### src/rtl/str_window_gen.sv
// rtl/str_window_gen.sv - sliding STR_SIZE-byte window generator for packetised byte streams
// Emits every stride-1 substring of each packet on a single-register valid/ready output.
module str_window_gen #(
   parameter int BYTE_W    = 8,
   parameter int STR_SIZE  = 3,
   parameter int WIN_CNT_W = 32
) (
   input  logic                       clk_i,
   input  logic                       rst_i,
   input  logic [BYTE_W-1:0]          byte_data_i,
   input  logic                       byte_valid_i,
   input  logic                       byte_sop_i,
   input  logic                       byte_eop_i,
   output logic                       byte_ready_o,
   output logic [STR_SIZE*BYTE_W-1:0] window_data_o,
   output logic                       window_valid_o,
   input  logic                       window_ready_i,
   output logic [WIN_CNT_W-1:0]       window_cnt_o
);

   localparam int WIN_W  = STR_SIZE * BYTE_W;
   localparam int FILL_W = $clog2(STR_SIZE + 1);

   typedef enum logic [1:0] {
      IDLE = 2'd0,
      FILL = 2'd1,
      RUN  = 2'd2
   } state_t;

   state_t            state, state_next;
   logic [FILL_W-1:0] fill, fill_next;
   logic [WIN_W-1:0]  sr, sr_shifted;
   logic              acc;
   logic              load;
   logic              emit;

   assign byte_ready_o = !window_valid_o || window_ready_i;
   assign acc          = byte_valid_i && byte_ready_o;

   // Truncating cast drops the oldest byte; also valid when STR_SIZE == 1.
   assign sr_shifted = WIN_W'({sr, byte_data_i});

   always_comb begin
      state_next = state;
      fill_next  = fill;
      load       = 1'b0;
      emit       = 1'b0;
      if (acc) begin
         if (byte_sop_i) begin
            load      = 1'b1;
            fill_next = FILL_W'(1);
            if (STR_SIZE == 1) begin
               emit       = 1'b1;
               state_next = RUN;
            end else begin
               state_next = FILL;
            end
         end else begin
            case (state)
               FILL: begin
                  load      = 1'b1;
                  fill_next = fill + FILL_W'(1);
                  if (fill == FILL_W'(STR_SIZE - 1)) begin
                     emit       = 1'b1;
                     state_next = RUN;
                  end
               end
               RUN: begin
                  load = 1'b1;
                  emit = 1'b1;
               end
               default: ;
            endcase
         end
         if (byte_eop_i) begin
            state_next = IDLE;
            fill_next  = '0;
         end
      end
   end

   always_ff @(posedge clk_i or posedge rst_i) begin
      if (rst_i) begin
         state <= IDLE;
         fill  <= '0;
         sr    <= '0;
      end else begin
         state <= state_next;
         fill  <= fill_next;
         if (load) begin
            sr <= sr_shifted;
         end
      end
   end

   // New window and handoff in the same cycle keep valid high for back-to-back output.
   always_ff @(posedge clk_i or posedge rst_i) begin
      if (rst_i) begin
         window_valid_o <= 1'b0;
         window_data_o  <= '0;
         window_cnt_o   <= '0;
      end else begin
         if (emit) begin
            window_valid_o <= 1'b1;
            window_data_o  <= sr_shifted;
         end else if (window_ready_i) begin
            window_valid_o <= 1'b0;
         end
         if (window_valid_o && window_ready_i) begin
            window_cnt_o <= window_cnt_o + WIN_CNT_W'(1);
         end
      end
   end

endmodule
### config.mk
export PLATFORM = asap7
export DESIGN_NAME = str_window_gen
export DESIGN_NICKNAME = d
export VERILOG_FILES = /design/src/rtl/str_window_gen.sv
export SDC_FILE = /design/constraint.sdc
export NUM_CORES = 1
export LEC_CHECK = 0
export ABC_AREA = 0
export BUFFER_PORTS_ARGS = -buffer_cell BUFx2_ASAP7_75t_R
export CORE_AREA = 1 1 12 16.6
export CORNER = WC
export DETAILED_ROUTE_END_ITERATION = 8
export DIE_AREA = 0 0 13 17.6
export PLACE_DENSITY = 0.59
export RECOVER_POWER = 100
export SETUP_SLACK_MARGIN = 50.0
export SKIP_LAST_GASP = 1
export SLEW_MARGIN = 20
export SYNTH_ARGS = -nofsm -noshare
export SYNTH_HDL_FRONTEND = slang
export SYNTH_SLANG_ARGS = --single-unit
### constraint.sdc
# times in ps, capacitances in fF
create_clock -name clk_i -period 820 [get_ports clk_i]
set_input_delay 164 -clock clk_i [delete_from_list [all_inputs] [get_ports clk_i]]
set_output_delay 164 -clock clk_i [all_outputs]
set_load 1 [all_outputs]
==> reports/metrics.yaml, run 1 <==
synth_top_area_frac: 0.504
gr-total-overflow: 0
reg2reg_to: "window_data_o[14]"
syn-cell-area_um2: 57.9
synth_comb_area_leader: "compound AO/OA/AOI/OAI gates"
clkPwrFrac: 0.253
violations: "max-slew violations"
place_ws_ps: 308
post_cts_resized: 0
status: "finished, violations left"
endpoint_kind: "flip-flop"
critPathKind: "reg2reg"
ys_types: 26
synth-simple-area-share: 0.136
fin_skew_ps: 6.80
die_x_um: 13
crit_fanout: 25
nets: 527
synth_xor_area_frac: 0.0846
critPathRequiredTime_ps: 897
tightest_slew_ps: 568
ys_seq_area_frac: 0.504
p_comb_frac: 0.242
p_sw_mw: 0.0703
postCtsHoldBufs: 0
grt_pass1_wl_um: 1810
async_flop_share: 1.00
r2r_start: "state[1]"
p_per_area_nw_per_um2: 3170
fin_setup_tns_ps: 0
drc: 0
p_int_mw: 0.150
finalPower_mw: 0.221
clkLatencyLatePin_ps: 92
ys_ff_latch: 77
grt.total_usage: 0.0611
ios: 72
fin_ws_ps: 229
n_antenna_cell: 0
vias: 3719
hold_violations: 0
area_growth_pct: 20.5
fin_crit_ps: 591
dieHeight_um: 17.6
vias_per_cell: 5.88
maxSlewViolCount: 103
coreArea_um2: 169
synthTopCellsByArea: "DFFASRHQNx1, AOI211x1, INVx1"
clk_path_buf_depth: 2
power.leakage_nw: 575
crit_start: "state[1]"
max_freq_mhz: 1690
drv_cap: 0
final_cells: 632
synth_top_flop_cell: "DFFASRHQNx1"
switching_share: 0.318
cp.arrival_ps: 668
cts_setup_buffers: 0
drt_iter0_markers: 66
syn_inst: 372
grt_pass1_vias: 3619
utilization: 0.414
grt_max_degree: 44
drt_first_pass_iters: 3
ant_nets: 0
synth-adder-area-share: 0
ff2ff_path_depth: 5
hpwl_um: 801
syn_avg_cell_area_um2: 0.156
fin_crit_sh: 0.721
rows: 57
rrSetupSlack_ps: 229
numCtsBuffers: 9
rsz0062_at_grt: "false"
pwr-share-seq: 0.505
clkTransAtPathRegs_ps: 38
multi_input_area_um2: 23.2
routedWlPerCell_um: 1.74
setup_violations: 0
ys_warn_count: 1
holdPathStages: 1
port_buffers: 71
ff_latch_area_um2: 29.2
fillers: 837
min_from: "window_data_o[20]"
min_path_type: "reg2reg"
finalWeightedCongestion: 0.535
drive_gt1_frac: 0.259
clkSinkCount: 77
drt_wl_total_um: 1100
place_inst: 616
start_util: 0.343
ctsHtreeMaxLevel: 3
min_to: "window_data_o[20]"
yosysTopAreaCell: "DFFASRHQNx1"
cts_root_buf: "BUFx4"
cp-start-kind: "flip-flop"
synth_compound_area_frac: 0.181
fp.dieArea_um2: 229
cts_tree: "done"
irDropWorstVdd_mv: 1.50
relSlewSlack: -0.774
through the flow:
step                hold slack [ps]  cell area, µm²
floorplan                      81.1            61.2
global placement               84.3            68.2
detailed placement             85.1            68.2
CTS                            84.5            69.9
global route                   87.9            69.8
finish                         83.3            69.8
cell usage in the layout, fill, tap and decap left out:
cell type    count
TIEHIx1         77
NOR3x1           1
INVx1           81
AOI21x1         24
BUFx2           76
OR3x1           15
AND4x1           1
AO32x1           1
INVx4            3
OR2x2            8
BUFx4            9
NAND2x1         20
AND2x2           2
NOR2x1           3
AO21x1           7
OA21x2          21
AOI211x1        24
OR4x1           16
XNOR2x2         12
XNOR2x1         17
INVx6            1
DFFASRHQNx1     77
AND3x1           1
OR5x1           14
BUFx8            2
OAI21x1          5
worst max-delay path, cell delays in order, from the launching register on:
cell and delay [ps]:
DFFASRHQNx1 122, INVx1 40, NAND2x1 26, BUFx2 105
AO21x1 227, AOI21x1 50
Yosys cell counts (7+ instances only):
cell type,n
AO21x1,7
AOI211x1,24
AOI21x1,24
BUFx2,15
DFFASRHQNx1,77
INVx1,81
NAND2x1,19
OA21x2,21
OR2x2,8
OR3x1,15
OR4x1,16
OR5x1,14
XNOR2x1,17
XNOR2x2,12
registers in the layout (all words and copies together), names as in the netlist:
register	cells
state	2
window_data_o	24
fill	2
sr	16
window_cnt_o	32
window_valid_o	1
cell type report:
| cell class | instances | share of cell area |
|---|---|---|
| Multi-Input combinational cell | 192 | 0.332 |
| Timing Repair Buffer | 75 | 0.0784 |
| Tap cell | 114 | 0.0476 |
| Sequential cell | 77 | 0.418 |
| Clock buffer | 12 | 0.0192 |
| Inverter | 81 | 0.0508 |
| Clock inverter | 4 | 0.00543 |
| Tie cell | 77 | 0.0483 |
worst max path at each step:
stage,cells after the start,slack (ps),to
floorplan,1,302,fill[0]
CTS,4,316,window_cnt_o[25]
finish,5,229,window_data_o[14]
global route,5,203,window_data_o[19]
global placement,6,312,window_data_o[3]
detailed placement,6,308,window_data_o[3]
metal layers:
layer / up-vias / GRT usage / wire (µm)
M1: 1394 / - / -
M2: 2117 / 0.132 / 398
M3: 174 / 0.125 / 570
M4: 34 / 0.0249 / 98
M5: 0 / 0.0185 / 34
M6: 0 / 0 / 0
M7: - / 0 / 0
power by group through the flow:
stage               Sequential, mW  Clock, mW  Combinational [mW]
floorplan                    0.112          0              0.0376
global placement             0.114          0              0.0537
detailed placement           0.114          0              0.0541
CTS                          0.112     0.0572              0.0544
global route                 0.113     0.0597              0.0576
finish                       0.112     0.0560              0.0535
logic make-up after synthesis:
logic type | after synthesis
flip-flops | 77
XOR/XNOR | 29
other | 1
AO/OA/AOI/OAI | 82
buffers and inverters | 102
AND/OR/NAND/NOR | 81
(Power assumes the default switching activity.)
==> run 2: changes to the inputs <==
PLACE_DENSITY = 0.61   (was 0.59)
clock period = 520 ps   (was 820 ps; I/O delays follow)
==> run 2 against run 1 <==
First-iteration DRC count is 30% higher. Maximum frequency is 29% higher. Highest routed layer unchanged. Hold slack got worse by 42 ps. Cell count increased by 0.95%. Critical path type unchanged. Combinational power up 59%. The flow still finishes with violations (max-slew violations). Non-clock buffer count increased by 6. Via count down 0.24%. Sequential share of layout area down 0.42 points. Total power increased by 61%. Routed wire length fell by 2.4%. Design area increased by 1.0%. Register-to-register slack got worse by 170 ps.
==> reports/metrics.yaml, run 2 (same netlist as run 1, synthesis figures left out) <==
switching_share: 0.301  # -0.0166
clk_path_buf_depth: 2  # unchanged
max_freq_mhz: 2180  # +29%
pwr-share-seq: 0.492  # -0.013
die_x_um: 13  # unchanged
grt_max_degree: 44  # unchanged
fillers: 870  # +3.9%
n_antenna_cell: 0  # unchanged
irDropWorstVdd_mv: 2.41  # +61%
utilization: 0.418  # +0.00423
drt_first_pass_iters: 4  # +1
numCtsBuffers: 9  # unchanged
fin_setup_tns_ps: 0  # unchanged
fin_ws_ps: 61.0  # -168 ps
status: "finished, violations left"
layout_commonest_cell: "INVx1"
p_comb_frac: 0.239  # -0.003
rows: 57  # unchanged
drv_cap: 0  # unchanged
p_int_mw: 0.248  # +65%
vias: 3710  # -0.24%
drt_wl_total_um: 1080  # -2.4%
relSlewSlack: -0.796  # -0.0226
setup_violations: 0  # unchanged
hold_ws_ps: 41.5  # -41.9 ps
fin_skew_ps: 6.26  # -0.544 ps
cp-start-kind: "flip-flop"
rsz0062_at_grt: "false"
grt_pass1_vias: 3578  # -1.1%
final_cell_mix: "INVx1, BUFx2, DFFASRHQNx1, TIEHIx1"
grt.total_usage: 0.0593  # -0.00184
fp.dieArea_um2: 229  # unchanged
m4_wirelength_um: 107  # +9.2%
wl_m2_um: 383  # -3.8%
area_growth_pct: 21.7
place_inst: 622  # +0.97%
fin_crit_ps: 459  # -132 ps
p_per_area_nw_per_um2: 5040  # +59%
coreArea_um2: 169  # unchanged
design_area_um2: 70.5  # +1.0%
clkPwrFrac: 0.268  # +0.015
finalWeightedCongestion: 0.528  # -1.2%
p_sw_mw: 0.107  # +52%
cts_root_buf: "BUFx4"
largest_register: "window_cnt_o"
endpoint_kind: "flip-flop"
start_util: 0.343  # unchanged
wl_m3_um: 551  # -3.3%
maxSlewViolCount: 44  # -57%
routedWlPerCell_um: 1.68  # -3.3%
drive_gt1_frac: 0.269  # +0.0104
clkTransAtPathRegs_ps: 37  # about the same
cp.arrival_ps: 523  # -145 ps
power.leakage_nw: 590  # +2.5%
fin_crit_sh: 0.883  # +0.162
vias_per_cell: 5.82  # -1.2%
dieHeight_um: 17.6  # unchanged
tightest_slew_ps: 575  # +7.22 ps
critPathRequiredTime_ps: 584  # -314 ps
min_from: "byte_data_i[6]"
ant_nets: 0  # unchanged
largest_reg_flops: 32  # unchanged
cts_tree: "done"
postCtsHoldBufs: 0  # unchanged
crit_start: "window_cnt_o[2]"
place_area_um2: 68.8  # +0.83%
drc: 0  # unchanged
ctsHtreeMaxLevel: 3  # unchanged
top_regs: "window_cnt_o (32), window_data_o (24), sr (16)"
place_ws_ps: 70.1  # -238 ps
gr-total-overflow: 0  # unchanged
clkSinkCount: 77  # unchanged
port_buffers: 71  # unchanged
critPathKind: "reg2reg"
final_cells: 638  # +0.95%
r2r_start: "window_cnt_o[2]"
ios: 72  # unchanged
nets: 533  # +1.1%
drt_iter0_markers: 86  # +30%
crit_fanout: 19  # -24%
grt_pass1_wl_um: 1740  # -3.4%
min_path_type: "in2reg"
clkLatencyLatePin_ps: 92  # about the same
violations: "max-slew violations"
hpwl_um: 793  # -1.1%
finalPower_mw: 0.355  # +61%
hold_violations: 0  # unchanged
run 2: worst paths after layout:
check	endpoint	slack (ps)	depth (start not counted)
min in group asynchronous	window_cnt_o[20]	172	2
setup reg to reg	window_cnt_o[25]	61	4
hold / removal	window_data_o[6]	41	3
setup / recovery	window_cnt_o[25]	61	4
max in group asynchronous	window_data_o[12]	91	3
hold reg to reg	window_data_o[0]	83	1
run 2: layout make-up:
class                      instances  area, µm²  area share
sequential                        77       29.2       0.414
multi-input combinational        192       23.2       0.329
timing repair buffer              81       5.99      0.0850
inverter                          81       3.54      0.0503
tie                               77       3.37      0.0478
tap                              114       3.32      0.0472
clock buffer                      14       1.75      0.0248
clock inverter                     2      0.146     0.00207
run 2: worst max-delay path, cell delays in order, from the launching register on:
cell and delay [ps]:
DFFASRHQNx1 111, OR4x1 66, OR4x1 126, OR4x1 78, XNOR2x2 45
run 2: power by group through the flow:
| stage | sequential [mW] | clock, mW | combinational (mW) |
|---|---|---|---|
| 3_5_place_dp | 0.179 | 0 | 0.0862 |
| 4_1_cts | 0.175 | 0.0967 | 0.0865 |
| 3_3_place_gp | 0.178 | 0 | 0.0857 |
| 6_report | 0.175 | 0.0953 | 0.0849 |
| 5_1_grt | 0.177 | 0.101 | 0.0910 |
| 2_1_floorplan | 0.176 | 0 | 0.0592 |
run 2: layer usage:
metal / vias up / GRT usage / share of wire
M1: 1410 / - / -
M2: 2086 / 0.125 / 0.36
M3: 176 / 0.121 / 0.51
M4: 38 / 0.0245 / 0.10
M5: 0 / 0.0208 / 0.032
M6: 0 / 0 / 0
M7: - / 0 / 0
run 2: timing repair:
action	4_1_cts	5_1_grt
resized for setup	0	1
setup buffers	0	0
setup endpoints to repair	0	1
==> run 3: changes to the inputs <==
MAX_ROUTING_LAYER = M5   (was default)
==> run 3 against run 2 <==
The run still ends with max-slew violations unresolved. Total power is 1.2% higher. Worst setup slack better by 0.66 ps. Critical path depth stayed put. Critical endpoint unchanged. Highest routed layer unchanged. Count of clock-buffer cells in the layout stayed put. Sequential power hardly changed. Global-route usage is 1.8 points higher. Hold slack better by 1.5 ps. Via count is 0.32% higher. Register-to-register slack hardly changed. Clock power is 4.4% higher. Combinational power hardly changed. Cell count is 0.31% lower.
==> reports/metrics.yaml, run 3 (same netlist as run 1, synthesis figures left out) <==
dieHeight_um: 17.6  # unchanged
cp_slowest_stage_delay_ps: 127  # about the same
area_growth_pct: 21.8  # about the same
vias_per_cell: 5.85  # +0.64%
design_area_um2: 70.5  # about the same
place_inst: 621  # -0.16%
cts_setup_buffers: 0  # unchanged
clkSinkCount: 77  # unchanged
cp.arrival_ps: 520  # -3 ps
final_cell_mix: "INVx1, BUFx2, DFFASRHQNx1, TIEHIx1"
vias: 3722  # +0.32%
largest_register: "window_cnt_o"
postCtsHoldBufs: 0  # unchanged
tightest_slew_ps: 643  # +68.6 ps
pwr-share-seq: 0.487  # -0.005
die_x_um: 13  # unchanged
crit_path_top_delay_cell: "OR4x1"
drive_gt1_frac: 0.268  # -0.000885
gr-total-overflow: 0  # unchanged
power.leakage_nw: 591  # +0.23%
cpMostUsedCell: "OR4x1"
drt_iter0_markers: 81  # -5.8%
layout_commonest_cell: "INVx1"
post_cts_resized: 0  # unchanged
setup_violations: 0  # unchanged
ant_nets: 0  # unchanged
critPathRequiredTime_ps: 582  # -2 ps
clkTransAtPathRegs_ps: 36  # about the same
top_regs: "window_cnt_o (32), window_data_o (24), sr (16)"
hold_ws_ps: 43.0  # +1.55 ps
hold_violations: 0  # unchanged
fin_crit_ps: 458  # -0.661 ps
clkPwrFrac: 0.277  # +0.009
fp.dieArea_um2: 229  # unchanged
fin_setup_tns_ps: 0  # unchanged
port_buffers: 71  # unchanged
rsz0062_at_grt: "false"
start_util: 0.343  # unchanged
coreArea_um2: 169  # unchanged
p_int_mw: 0.252  # +1.9%
grt.total_usage: 0.0776  # +0.0183
crit_chain: "OR4x1 > OR4x1 > OR4x1 > XNOR2x2"
largest_reg_flops: 32  # unchanged
p_sw_mw: 0.107  # -0.33%
irDropWorstVdd_mv: 2.77  # +15%
grt_pass1_wl_um: 1750  # +0.34%
numCtsBuffers: 9  # unchanged
ff_latch_area_um2: 29.2  # unchanged
drt_wl_total_um: 1080  # +0.19%
cp_top_family: "simple AND/OR/NAND/NOR gates"
finalWeightedCongestion: 0.577  # +9.2%
p_comb_frac: 0.237  # -0.002
clkLatencyLatePin_ps: 91  # about the same
multi_input_area_um2: 23.2  # about the same
relSlewSlack: -1.01  # -0.214
fillers: 843  # -3.1%
violations: "max-slew violations"
switching_share: 0.297  # -0.00460
clk_path_buf_depth: 2  # unchanged
critPathBufInv: 0  # unchanged
grt_max_degree: 48  # +9.1%
fin_skew_ps: 6.04  # -0.213 ps
drt_first_pass_iters: 3  # -1
crit_fanout: 19  # unchanged
routedWlPerCell_um: 1.69  # +0.50%
cp-start-kind: "flip-flop"
rows: 57  # unchanged
ctsHtreeMaxLevel: 3  # unchanged
endpoint_kind: "flip-flop"
place_area_um2: 68.6  # -0.19%
maxSlewViolCount: 48  # +9.1%
status: "finished, violations left"
max_freq_mhz: 2180  # +0.14%
critPathKind: "reg2reg"
drv_cap: 0  # unchanged
ios: 72  # unchanged
cts_tree: "done"
final_cells: 636  # -0.31%
cts_root_buf: "BUFx4"
n_antenna_cell: 0  # unchanged
grt_pass1_vias: 3652  # +2.1%
nets: 532  # -0.19%
hpwl_um: 791  # -0.15%
p_per_area_nw_per_um2: 5100  # +1.2%
fin_crit_sh: 0.881  # -0.00127
drc: 0  # unchanged
place_ws_ps: 70.2  # +0.118 ps
min_path_type: "in2reg"
fin_ws_ps: 61.7  # +0.661 ps
==> run 3: cell count changes in the layout (fill, tap and decap cells not counted) <==
cell	delta
INVx5	+1
INVx3	-2
AO21x1	-1
BUFx3	-1
AO21x2	+1
BUFx2	-1
BUFx10	+1
==> run 3: layout make-up <==
cell class | count | area share
clock buffers | 14 | 0.0267
clock inverters | 1 | 0.00145
inverters | 81 | 0.0502
multi-input cells | 192 | 0.329
flip-flops and latches | 77 | 0.414
well taps | 114 | 0.0471
tie cells | 77 | 0.0478
repair buffers | 80 | 0.0837
==> run 3: through the flow <==
step                      power, mW   util
after floorplan               0.235      -
after global placement        0.264  0.407
after detailed placement      0.265  0.407
after CTS                     0.363  0.419
after global routing          0.374  0.418
final                         0.360  0.418
==> run 3: per-layer routing <==
metal  GRT usage  vias up  routed length (µm)
M4        0.0210       38                  92
M1             -     1404                   -
M5        0.0222        0                  42
M3         0.124      196                 546
M2         0.124     2084                 396
M7             -        -                   0
M6             -        0                   0
==> run 3: path summary, 6_finish.rpt <==
path | start | endpoint | slack (ps) | depth (start not counted)
max | window_cnt_o[2] | window_cnt_o[25] | 62 | 4
min | byte_data_i[4] | window_data_o[4] | 43 | 3
max reg2reg | window_cnt_o[2] | window_cnt_o[25] | 62 | 4
min reg2reg | window_data_o[19] | window_data_o[19] | 84 | 1
max in group asynchronous | rst_i | fill[1] | 88 | 3
min in group asynchronous | rst_i | window_cnt_o[14] | 188 | 2
==> run 3: worst min-delay path, stage by stage <==
cell	delay, ps
BUFx2	25
AOI211x1	17
AOI21x1	14
==> run 3: power by group through the flow <==
stage | registers [mW] | clock network [mW] | logic (mW)
detailed placement | 0.179 | 0 | 0.0860
floorplan | 0.176 | 0 | 0.0592
global placement | 0.178 | 0 | 0.0855
finish | 0.175 | 0.0995 | 0.0851
global route | 0.177 | 0.106 | 0.0910
CTS | 0.175 | 0.102 | 0.0864
